[config.mk]
export PLATFORM = asap7
export DESIGN_NAME = lsu_mem_ctrl
export DESIGN_NICKNAME = d
export VERILOG_FILES = /design/src/rtl/lsu_mem_ctrl.sv
export SDC_FILE = /design/constraint.sdc
export NUM_CORES = 1
export LEC_CHECK = 0
export BUFFER_PORTS_ARGS = -buffer_cell BUFx3_ASAP7_75t_R
export CORE_ASPECT_RATIO = 0.6
export CORE_MARGIN = 2.5
export CORE_UTILIZATION = 56
export CORNER = BC
export CTS_CLUSTER_SIZE = 24
export DETAILED_ROUTE_END_ITERATION = 8
export PLACE_DENSITY_LB_ADDON = 0.25
export SETUP_SLACK_MARGIN = 20.0
export SLEW_MARGIN = 20
export SYNTH_ARGS = -nofsm -noshare
export SYNTH_HDL_FRONTEND = slang
export SYNTH_SLANG_ARGS = --single-unit
[constraint.sdc]
# times in ps, capacitances in fF
create_clock -name clk -period 480 [get_ports clk]
set_clock_uncertainty 5 [all_clocks]
set_input_delay 144 -clock clk [delete_from_list [all_inputs] [get_ports clk]]
set_output_delay 144 -clock clk [all_outputs]
set_load 2 [all_outputs]
[src/rtl/lsu_mem_ctrl.sv]
// lsu_mem_ctrl -- M-stage load/store unit.
//
// Issues one data-memory access per load/store over a req/gnt/rvalid bus,
// builds byte strobes and lane-replicated store data, and for loads selects
// and sign/zero-extends the returned lane into a registered result. The
// pipeline is stalled (busy_M) until the access completes (done_M).
//
// Optional feature: define LSU_MISALIGN_TRAP_EN to fault accesses whose
// offset is not a multiple of their size (IDLE->DONE, misalign_M=1, no bus
// traffic). Without it, the offset is forced to natural alignment instead.
//
// Ports:
//   clk, rst            clock, synchronous active-high reset
//   ls_valid_M/we/type  M-stage access request (type = funct3)
//   addr_M, wdata_M     byte address, right-justified store data
//   busy_M, done_M      stall request, one-cycle completion pulse
//   Rdata_ext_M         registered extended load result
//   misalign_M          qualifies done_M: access faulted
//   mem_req/we/addr/wdata/wstrb   bus request side (held through REQ)
//   mem_gnt, mem_rvalid, mem_rdata bus grant and response
module lsu_mem_ctrl #(
  parameter int XLEN   = 32,
  parameter int ADDR_W = 32
) (
  input  logic              clk,
  input  logic              rst,
  input  logic              ls_valid_M,
  input  logic              ls_we_M,
  input  logic [2:0]        ls_type_M,
  input  logic [ADDR_W-1:0] addr_M,
  input  logic [XLEN-1:0]   wdata_M,
  output logic              busy_M,
  output logic              done_M,
  output logic [XLEN-1:0]   Rdata_ext_M,
  output logic              misalign_M,
  output logic              mem_req,
  output logic              mem_we,
  output logic [ADDR_W-1:0] mem_addr,
  output logic [XLEN-1:0]   mem_wdata,
  output logic [XLEN/8-1:0] mem_wstrb,
  input  logic              mem_gnt,
  input  logic              mem_rvalid,
  input  logic [XLEN-1:0]   mem_rdata
);
  localparam int NB   = XLEN / 8;
  localparam int OFFW = $clog2(NB);
  // log2 of the full-width size; larger encodings clamp to it
  localparam logic [1:0] SZ_FULL = 2'(OFFW);

  typedef enum logic [1:0] {IDLE, REQ, RESP, DONE} state_e;
  state_e state_q, state_d;

  logic              we_q, sgn_q, misal_q;
  logic [1:0]        sz_q;
  logic [OFFW-1:0]   off_q;
  logic [ADDR_W-1:0] addr_q;
  logic [XLEN-1:0]   wdata_q, rdata_q;
  logic [NB-1:0]     wstrb_q;

  // Request decode (IDLE capture path)
  logic [1:0]      sz;
  logic [OFFW-1:0] lowmask, off;
  logic [NB-1:0]   szmask;
  logic [XLEN-1:0] wrep;
  logic            misal;

  always_comb begin
    // LD/LWU/SD at XLEN=32 and type 111 collapse to a full-width access
    sz = (ls_type_M[1:0] > SZ_FULL) ? SZ_FULL : ls_type_M[1:0];
    for (int i = 0; i < OFFW; i++) lowmask[i] = (i < int'(sz));
    for (int i = 0; i < NB; i++)   szmask[i]  = (i < (1 << sz));
`ifdef LSU_MISALIGN_TRAP_EN
    misal = |(addr_M[OFFW-1:0] & lowmask);
    off   = addr_M[OFFW-1:0];
`else
    misal = 1'b0;
    off   = addr_M[OFFW-1:0] & ~lowmask;
`endif
    wrep = '0;
    for (int i = 0; i < NB; i++) begin
      case (sz)
        2'd0:    wrep[8*i +: 8] = wdata_M[7:0];
        2'd1:    wrep[8*i +: 8] = wdata_M[8*(i%2) +: 8];
        2'd2:    wrep[8*i +: 8] = wdata_M[8*(i%4) +: 8];
        default: wrep[8*i +: 8] = wdata_M[8*i +: 8];
      endcase
    end
  end

  // Load lane select and extension (RESP path)
  logic [XLEN-1:0] lane, ext;
  logic            sbit;

  always_comb begin
    lane = mem_rdata >> {off_q, 3'b000};
    case (sz_q)
      2'd0:    sbit = lane[7];
      2'd1:    sbit = lane[15];
      2'd2:    sbit = lane[31];
      default: sbit = lane[XLEN-1];
    endcase
    ext = lane;
    for (int i = 0; i < XLEN; i++)
      if (i >= (8 << sz_q)) ext[i] = sgn_q & sbit;
  end

  // FSM next state / outputs
  always_comb begin
    state_d = state_q;
    busy_M  = 1'b0;
    done_M  = 1'b0;
    mem_req = 1'b0;
    case (state_q)
      IDLE: begin
        busy_M = ls_valid_M;
        if (ls_valid_M) state_d = misal ? DONE : REQ;
      end
      REQ: begin
        busy_M  = 1'b1;
        mem_req = 1'b1;
        if (mem_gnt) state_d = RESP;
      end
      RESP: begin
        busy_M = 1'b1;
        if (mem_rvalid) state_d = DONE;
      end
      DONE: begin
        // unconditional return so a request still held this cycle is not re-taken
        done_M  = 1'b1;
        state_d = IDLE;
      end
      default: state_d = IDLE;
    endcase
  end

  always_ff @(posedge clk) begin
    if (rst) begin
      state_q <= IDLE;
      we_q    <= 1'b0;
      sgn_q   <= 1'b0;
      sz_q    <= 2'd0;
      off_q   <= '0;
      addr_q  <= '0;
      wdata_q <= '0;
      wstrb_q <= '0;
      rdata_q <= '0;
      misal_q <= 1'b0;
    end else begin
      state_q <= state_d;
      if (state_q == IDLE && ls_valid_M) begin
        we_q    <= ls_we_M;
        sgn_q   <= ~ls_type_M[2];
        sz_q    <= sz;
        off_q   <= off;
        addr_q  <= {addr_M[ADDR_W-1:OFFW], {OFFW{1'b0}}};
        wdata_q <= wrep;
        wstrb_q <= ls_we_M ? (szmask << off) : '0;
      end
      if (state_q == RESP && mem_rvalid && !we_q) rdata_q <= ext;
      // valid through DONE only; a trap sets it on the way in
      if (state_q == IDLE)      misal_q <= ls_valid_M & misal;
      else if (state_q == DONE) misal_q <= 1'b0;
    end
  end

  assign Rdata_ext_M = rdata_q;
  assign misalign_M  = misal_q;
  assign mem_we      = we_q;
  assign mem_addr    = addr_q;
  assign mem_wdata   = wdata_q;
  assign mem_wstrb   = wstrb_q;

endmodule
[asap7_excerpts/config.mk]
# From asap7/config.mk (excerpt)
# A value set with ?= is a default, which the design's own settings replace.
export DONT_USE_CELLS          = *x1p*_ASAP7* *xp*_ASAP7*
export DONT_USE_CELLS          += SDF* ICG*
export PLACE_DENSITY ?= 0.60
export MIN_ROUTING_LAYER       ?= M2
export MIN_CLK_ROUTING_LAYER   ?= M4
export MAX_ROUTING_LAYER       ?= M7
[asap7_excerpts/tech.lef]
# From asap7/lef/asap7_tech_1x_201209.lef (excerpt)
LAYER M1
  TYPE ROUTING ;
  DIRECTION VERTICAL ;
  PITCH 0.036 ;
  WIDTH 0.018 ;
END M1
LAYER M2
  TYPE ROUTING ;
  DIRECTION HORIZONTAL ;
  WIDTH 0.018 ;
  PITCH 0.045 0.036 ;
END M2
LAYER M3
  TYPE ROUTING ;
  DIRECTION VERTICAL ;
  PITCH 0.036 ;
  WIDTH 0.018 ;
END M3
LAYER M4
  TYPE ROUTING ;
  DIRECTION HORIZONTAL ;
  PITCH 0.048 ;
  WIDTH 0.024 ;
END M4
LAYER M5
  TYPE ROUTING ;
  DIRECTION VERTICAL ;
  PITCH 0.048 ;
  WIDTH 0.024 ;
END M5
LAYER M6
  TYPE ROUTING ;
  DIRECTION HORIZONTAL ;
  PITCH 0.064 ;
  WIDTH 0.032 ;
END M6
LAYER M7
  TYPE ROUTING ;
  DIRECTION VERTICAL ;
  PITCH 0.064 ;
  WIDTH 0.032 ;
  TYPE ROUTING ;
  DIRECTION VERTICAL ;
END M7
# From asap7/lef/asap7sc7p5t_28_R_1x_220121a.lef (excerpt)
SITE asap7sc7p5t
  CLASS CORE ;
  SIZE 0.054 BY 0.270 ;
END asap7sc7p5t
[asap7_excerpts/setRC.tcl]
# From asap7/setRC.tcl (excerpt)
# Resistance in kohm and capacitance in fF, per um of wire. Final timing uses extracted values instead.
set_layer_rc -layer M2 -resistance 4.62311E-02 -capacitance 1.84542E-01
set_layer_rc -layer M3 -resistance 3.63251E-02 -capacitance 1.53955E-01
set_layer_rc -layer M4 -resistance 2.03083E-02 -capacitance 1.89434E-01
set_layer_rc -layer M5 -resistance 1.93005E-02 -capacitance 1.71593E-01
set_layer_rc -layer M6 -resistance 1.18619E-02 -capacitance 1.76146E-01
set_layer_rc -layer M7 -resistance 1.25311E-02 -capacitance 1.47030E-01
set_wire_rc -signal -resistance 3.23151E-02 -capacitance 1.73323E-01
set_wire_rc -clock -resistance 5.13971E-02 -capacitance 1.44549E-01
[asap7_excerpts/cells.lib]
/* Excerpt of the cell library that the flow read, with its values unchanged. Cells: for some kinds
   of gate, the type with the most total area after synthesis. It also covers part of the worst
   setup path after layout. Some of that path's arcs have their delay table, with only the index
   points near the path's slews and loads. Further tables are examples, with their first few index
   points only. All files have the units and conditions of the first. Other cells, attributes and
   tables are omitted. */
/* asap7/lib/NLDM/asap7sc7p5t_INVBUF_RVT_FF_nldm_220122.lib.gz */
library (asap7sc7p5t_INVBUF_RVT_FF_nldm_211120) {
  delay_model : table_lookup;
  capacitive_load_unit (1,ff);
  leakage_power_unit : "1pW";
  time_unit : "1ps";
  voltage_unit : "1V";
  input_threshold_pct_fall : 50;
  input_threshold_pct_rise : 50;
  nom_temperature : 0;
  nom_voltage : 0.77;
  output_threshold_pct_fall : 50;
  output_threshold_pct_rise : 50;
  slew_lower_threshold_pct_fall : 10;
  slew_lower_threshold_pct_rise : 10;
  slew_upper_threshold_pct_fall : 90;
  slew_upper_threshold_pct_rise : 90;
  operating_conditions (PVT_0P77V_0C) {
    process : 1;
    temperature : 0;
    voltage : 0.77;
  }
  lu_table_template (delay_template_7x7_x1) {
    variable_1 : input_net_transition;
    variable_2 : total_output_net_capacitance;
  }
  cell (BUFx3_ASAP7_75t_R) {
    area : 0.08748;
    pin (Y) {
      direction : output;
      function : "A";
      timing () {
        related_pin : "A";
        timing_sense : positive_unate;
        timing_type : combinational;
        cell_fall (delay_template_7x7_x1) {
          index_1 ("5, 10, 20, 40");
          index_2 ("1.44, 2.88");
          values ( \
            "12.1753, 13.7857", \
            "13.7892, 15.4008", \
            "16.8735, 18.4813", \
            "21.4569, 23.1935" \
          );
        }
      }
    }
    pin (A) {
      direction : input;
      capacitance : 0.693513;
    }
  }
  cell (INVx1_ASAP7_75t_R) {
    area : 0.04374;
    leakage_power () {
      value : 32.6162;
    }
    pin (Y) {
      direction : output;
      function : "!A";
      timing () {
        related_pin : "A";
        timing_sense : negative_unate;
        timing_type : combinational;
        cell_rise (delay_template_7x7_x1) {
          index_1 ("5, 10");
          index_2 ("1.44, 2.88");
          values ( \
            "7.10554, 10.9386", \
            "8.77241, 12.5882" \
          );
        }
      }
    }
    pin (A) {
      direction : input;
      capacitance : 0.683716;
    }
  }
}
/* asap7/lib/NLDM/asap7sc7p5t_OA_RVT_FF_nldm_211120.lib.gz */
library (asap7sc7p5t_OA_RVT_FF_nldm_211120) {
  cell (OA211x2_ASAP7_75t_R) {
    area : 0.11664;
    leakage_power () {
      value : 109.87;
    }
    pin (Y) {
      direction : output;
      function : "(A1 * B * C) + (A2 * B * C)";
    }
    pin (A1) {
      direction : input;
      capacitance : 0.541166;
    }
    pin (A2) {
      direction : input;
      capacitance : 0.570419;
    }
    pin (B) {
      direction : input;
      capacitance : 0.437017;
    }
    pin (C) {
      direction : input;
      capacitance : 0.447261;
    }
  }
}
/* asap7/lib/NLDM/asap7sc7p5t_SIMPLE_RVT_FF_nldm_211120.lib.gz */
library (asap7sc7p5t_SIMPLE_RVT_FF_nldm_250407) {
  lu_table_template (delay_template_7x7) {
    variable_1 : input_net_transition;
    variable_2 : total_output_net_capacitance;
  }
  cell (AND3x1_ASAP7_75t_R) {
    area : 0.08748;
    pin (Y) {
      direction : output;
      function : "(A * B * C)";
      timing () {
        related_pin : "C";
        timing_sense : positive_unate;
        timing_type : combinational;
        cell_rise (delay_template_7x7) {
          index_1 ("10, 20");
          index_2 ("0.72, 1.44");
          values ( \
            "17.804, 20.4043", \
            "19.0026, 21.6116" \
          );
        }
      }
    }
    pin (A) {
      direction : input;
      capacitance : 0.653322;
    }
    pin (B) {
      direction : input;
      capacitance : 0.612447;
    }
    pin (C) {
      direction : input;
      capacitance : 0.645417;
    }
  }
  cell (NOR2x1_ASAP7_75t_R) {
    area : 0.08748;
    pin (Y) {
      direction : output;
      function : "(!A * !B)";
      timing () {
        related_pin : "B";
        timing_sense : negative_unate;
        timing_type : combinational;
        cell_fall (delay_template_7x7) {
          index_1 ("10, 20");
          index_2 ("0.72, 1.44, 2.88");
          values ( \
            "7.09374, 9.07232, 12.5792", \
            "8.81029, 11.4265, 15.6103" \
          );
        }
      }
    }
    pin (A) {
      direction : input;
      capacitance : 1.08944;
    }
    pin (B) {
      direction : input;
      capacitance : 1.10419;
    }
  }
}
/* asap7/lib/NLDM/asap7sc7p5t_SEQ_RVT_FF_nldm_220123.lib */
library (asap7sc7p5t_SEQ_RVT_FF_nldm_220123) {
  power_lut_template (passive_power_template_7x1) {
    variable_1 : input_transition_time;
  }
  cell (DFFHQNx1_ASAP7_75t_R) {
    area : 0.2916;
    leakage_power () {
      value : 150.698;
    }
    pin (QN) {
      direction : output;
      function : "IQN";
    }
    pin (CLK) {
      direction : input;
      capacitance : 0.52201;
      internal_power () {
        when : "(!D * !QN)";
        fall_power (passive_power_template_7x1) {
          index_1 ("5, 10, 20");
          values ( \
            "0.729938, 0.724046, 0.718802" \
          );
        }
      }
    }
    pin (D) {
      direction : input;
      capacitance : 0.62135;
    }
    ff (IQN,IQNN) {
      clocked_on : "CLK";
      next_state : "!D";
    }
  }
}
=== Yosys cells after proc, flatten, opt, wreduce, memory -nomap -nowiden ===
Index checks and enable logic that the tools add are counted.
W data, S select, Z words.

* Magnitude comparators: 39
* Equality and inequality tests: 8
* Shifts and indexed selects: 4
* Mux-type cells: 45
* Bitwise operators: 4
* Reductions and logical operators: 10

{| class="wikitable"
|+ Operator list
! operator !! count
|-
| $ge A6 B32 Y1 const A || 16
|-
| $ge A5 B32 Y1 const A || 8
|-
| $ge A4 B32 Y1 const A || 4
|-
| $ge A3 B32 Y1 const A || 2
|-
| $lt A3 B32 Y1 const A || 2
|-
| $mux W1 || 34
|-
| $ge A1 B32 Y1 const A || 1
|-
| $ge A2 B32 Y1 const A || 1
|-
| $lt A1 B32 Y1 const A || 1
|-
| $lt A2 B32 Y1 const A || 1
|-
| $shl A1 B2 Y32 const A || 1
|-
| $shl A4 B2 Y32 const A || 1
|-
| $shr A32 B5 Y32 || 1
|-
| $mux W8 || 2
|-
| $pmux W8 S2 || 1
|-
| $mux W2 || 4
|-
| $pmux W2 S4 || 1
|-
| $eq A2 B1 Y1 const B || 3
|-
| $logic_not A2 Y1 || 3
|-
| $ne A2 B2 Y1 const B || 3
|-
| $eq A2 B2 Y1 const B || 2
|-
| $lt A1 B2 Y1 const A || 2
|-
| $mux W4 || 1
|-
| $pmux W1 S2 || 2
|-
| 10 further kinds || 13
|}

* Register bits: 106
* Input port bits: 105
* Output and inout bits: 105

=== Depth between registers and ports, before layout ===
* Depth in word-level cells: 7
* Depth in mapped cells: 7
* Mapped depth without buffers: 5

=== Least setup slack after synthesis ===
OpenSTA, ideal clock, no wires.

* Path type: input -> output
* Start point: input port ls_valid_M
* End point: output port busy_M
* Data arrival time: 178.8 ps
* Required time: 331.0 ps
* Slack: 152.2 ps
* Stages on the path: 3
* Buffers on the path: 0
* Path through: INVx1 -> AND3x1 -> NOR2x1

* Cells in the longest elaborated chain, start to end: 1

{| class="wikitable"
|+ Ends and longest elaborated chain
! element !! line !! source
|-
| start, declared || 27 || <nowiki>input logic ls_valid_M,</nowiki>
|-
| $pmux W1 S2 || 113 || <nowiki>case (state_q)</nowiki>
|-
| end, declared || 32 || <nowiki>output logic busy_M,</nowiki>
|}

Every way passes these cells.

=== Worst setup path in the final report ===
Same ends and word-level chain as after synthesis.

=== Cells and area after synthesis, for the excerpt's cell types ===
{| class="wikitable"
|+ Instances and area
! cell !! count !! area (µm²)
|-
| DFFHQNx1 || 106 || 30.910
|-
| OA211x2 || 80 || 9.331
|-
| INVx1 || 123 || 5.380
|-
| NOR2x1 || 8 || 0.700
|-
| AND3x1 || 7 || 0.612
|-
| BUFx3 || 7 || 0.612
|-
| types not in the excerpt (21) || 290 || 29.612
|-
| all cells || 621 || 77.157
|}

=== Cell delays on the worst setup path of the routed design ===
Extracted parasitics: loads include the wires, and delays are computed at the effective capacitance, not at the whole load.

* Path type: input -> output
* Input arrival: 144.0 ps

{| class="wikitable"
|+ Arc by arc
! cell !! timing arc !! transitions !! wire delay to the input (ps) !! input slew (ps) !! load (fF) !! cell delay (ps) !! output arrival (ps)
|-
| BUFx3 || A -> Y || fall -> fall || 0.1 || 0.3 || 2.16 || 11.3 || 155.4
|-
| INVx1 || A -> Y || fall -> rise || 0.2 || 7.2 || 1.51 || 8.0 || 163.7
|-
| AND3x1 || C -> Y || rise -> rise || 0.1 || 11.2 || 1.17 || 19.5 || 183.3
|-
| NOR2x1 || B -> Y || rise -> fall || 0.1 || 12.5 || 0.78 || 7.7 || 191.0
|-
| BUFx3 || A -> Y || fall -> fall || 0.1 || 12.0 || 2.36 || 15.3 || 206.4
|}

* Data arrival time: 206.7 ps
* Required time: 331.0 ps
* Slack: 124.3 ps

==> impl_metrics.json <==
{
  "status": "completed",
  "leakage_nw": 61.86,
  "postCtsSetupRepairBufs": 0,
  "fp.coreArea_um2": 130.2,
  "synth_comb_area_leader": "compound AO/OA/AOI/OAI gates",
  "cts_tree": "built",
  "critPathTopFamily": "buffers and inverters",
  "cts_sinks": 106,
  "drive_gt1_share_pct": 51.25,
  "synth_area_per_cell_um2": 0.1242,
  "ant_nets": 0,
  "vias_per_cell": 7.398,
  "crit_type": "primary input to primary output",
  "ys_warn_count": 1,
  "vias": 6392,
  "synth_xor_area_share_pct": 0.2268,
  "row_count": 32,
  "path_buf_inv": 3,
  "cts_max_path_buffers": 2,
  "final_cell_mix": "BUFx3 (211), INVx1 (123), DFFHQNx1 (106)",
  "slew_viol_final": 0,
  "diodes": 0,
  "r2r-start": "off_q[1]",
  "wl_m2_um": 767,
  "drv_cap": 0,
  "path_common_cell": "BUFx3",
  "synth_cell_types": 27,
  "worst_slew_pin_slew_ps": 154.3,
  "synth_fa_ha_area_share_pct": 0,
  "crit_path_cell_trace": "BUFx3, INVx1, AND3x1, NOR2x1, BUFx3",
  "worstPathMaxFanout": 3,
  "ctsResizeCount": 0,
  "htree_levels": 3,
  "synth_seq_area_share_pct": 40.06,
  "drt_wl_total_mm": 2.236,
  "post-route-period-util_pct": 74.10,
  "grt_pass1_vias": 5946,
  "io_pins": 210,
  "rsz0062_at_grt": "no",
  "setup_viol": 0,
  "drc": 0,
  "ir_drop_uv": 2670,
  "hold_buffers": 0,
  "crit_required_ps": 331,
  "cts.clk_slew.worst_paths_ps": 23,
  "initial_core_util_pct": 59.27,
  "final_common_cell": "BUFx3",
  "chipWidth_um": 20.15,
  "slew_headroom_pct": 51.77,
  "dieArea_um2": 284.0,
  "drtPass1Iterations": 4,
  "wl_per_cell_um": 2.588,
  "m4_length_um": 398,
  "endpoint": "busy_M",
  "grt_remaining_overflow": 0,
  "final_nets": 900,
  "holdCritStartpoint": "mem_wdata[16]",
  "crit_cells": 5,
  "fp.dieH_um": 14.09,
  "final_cells": 864,
  "grt_max_degree": 65,
  "clk_latency_ps": 50,
  "synth_compound_area_share_pct": 29.93,
  "synth-seq-cells": 106,
  "synthSimpleGateAreaFrac_pct": 17.33,
  "root_buffer": "BUFx4",
  "finalHoldViolCount": 0,
  "grt_pass1_wl_mm": 3.308,
  "r2r_end": "Rdata_ext_M[19]",
  "gp_congestion": 0.5611,
  "fmax_mhz": 2811,
  "arrival_ps": 207,
  "post-place-cells": 848,
  "r2r_slack_ps": 201,
  "syn_inst": 621,
  "port_buffers": 206,
  "r2r_cells": 5,
  "final.fill_count": 663,
  "endpoint_kind": "primary output",
  "area_delta_synth_final_pct": 23.56,
  "wl_m3_um": 854,
  "power_density_mw_per_mm2": 8425,
  "tns_ps": 0,
  "cpPeakStageDelay_ps": 20,
  "crit_start": "ls_valid_M",
  "cp_slowest_cell": "AND3x1",
  "drt_iter0_markers": 258,
  "crit_path_start_kind": "primary input",
  "hpwl_mm": 1.805,
  "finalCriticalPeriod_ps": 355.7,
  "grt_usage_pct": 9.241,
  "min_path_type": "register to register",
  "cts_inserted_buffers": 9,
  "netlist_area_um2": 77.16
}
==> through the flow <==
stage | hold slack [ps] | area [um^2] | util [%] | power, mW | setup slack [ps]
floorplan | 34.04 | 77.24 | - | 0.5533 | 152.2
global placement | 35.43 | 93.69 | 71.98 | 0.6288 | 124.9
detailed placement | 35.96 | 93.69 | 71.98 | 0.6318 | 123.8
CTS | 36.57 | 95.34 | 73.24 | 0.8047 | 124.0
global route | 38.52 | 95.34 | 73.24 | 0.8251 | 121.5
finish | 36.65 | 95.34 | 73.24 | 0.8032 | 124.3
==> cells in the mapped netlist <==
master    instances  share of area (%)
OR5x1             1               0.15
BUFx6f            4               0.76
NAND2x2           1               0.19
DFFHQNx1        106                 40
AO221x1          16                3.0
AOI221x1         16                4.2
OAI22x1           3               0.57
AOI211x1          7                1.6
INVx1           123                7.0
XOR2x1            1               0.23
OR3x1             7               0.79
BUFx2            41                3.9
AOI21x1           8                1.2
OR4x2             1               0.15
OAI21x1           7                1.1
OA22x2            1               0.19
NAND2x1          35                4.0
AND2x2           41                4.6
AND4x1            9                1.2
OA211x2          80                 12
AND3x1            7               0.79
NOR2x1            8               0.91
BUFx3             7               0.79
AO21x1           34                3.9
OA21x2           16                2.1
OR2x2            40                4.5
TIELOx1           1              0.057
==> routing by layer <==
| layer | vias up | track usage, % |
|---|---|---|
| M4 | 153 | 7.537 |
| M1 | 2414 | - |
| M3 | 525 | 14.96 |
| M2 | 3296 | 18.48 |
| M6 | 0 | 0 |
| M5 | 4 | 5.152 |
| M7 | - | 0 |
==> where the power goes <==
group          internal [mW]  switching, mW
logic                  0.126          0.110
registers              0.369         0.0144
clock network         0.0652          0.119
==> flip-flops by register name, summed over array words and instances (netlist names) <==
name / count
Rdata_ext_M: 32
mem_wdata: 32
mem_addr: 30
mem_wstrb: 4
off_q: 2
state_q: 2
sz_q: 2
mem_we: 1
sgn_q: 1
==> cells by family after synthesis <==
kind of cell | Yosys count
compound gates | 188
xor+xnor | 1
flops | 106
buf+inv | 175
other cells | 1
simple gates | 150
==> final cells by class <==
class	count	area (um^2)	area share, %
Sequential cell	106	30.91	32.42
Timing Repair Buffer	213	18.75	19.67
Clock buffer	12	1.225	1.285
Tie cell	3	0.1312	0.1376
Inverter	123	5.380	5.643
Tap cell	64	1.866	1.957
Multi-Input combinational cell	339	36.65	38.45
Clock inverter	4	0.4228	0.4435
==> how the worst min path moves through the flow <==
| stage | endpoint | slack (ps) | cells after the start |
|---|---|---|---|
| floorplan | Rdata_ext_M[7] | 34 | 1 |
| global placement | mem_wdata[16] | 35 | 1 |
| detailed placement | mem_wdata[16] | 36 | 1 |
| CTS | Rdata_ext_M[7] | 37 | 1 |
| global route | mem_wdata[16] | 39 | 1 |
| finish | mem_wdata[16] | 37 | 1 |
No activity file was read; power rests on OpenSTA's default activity.
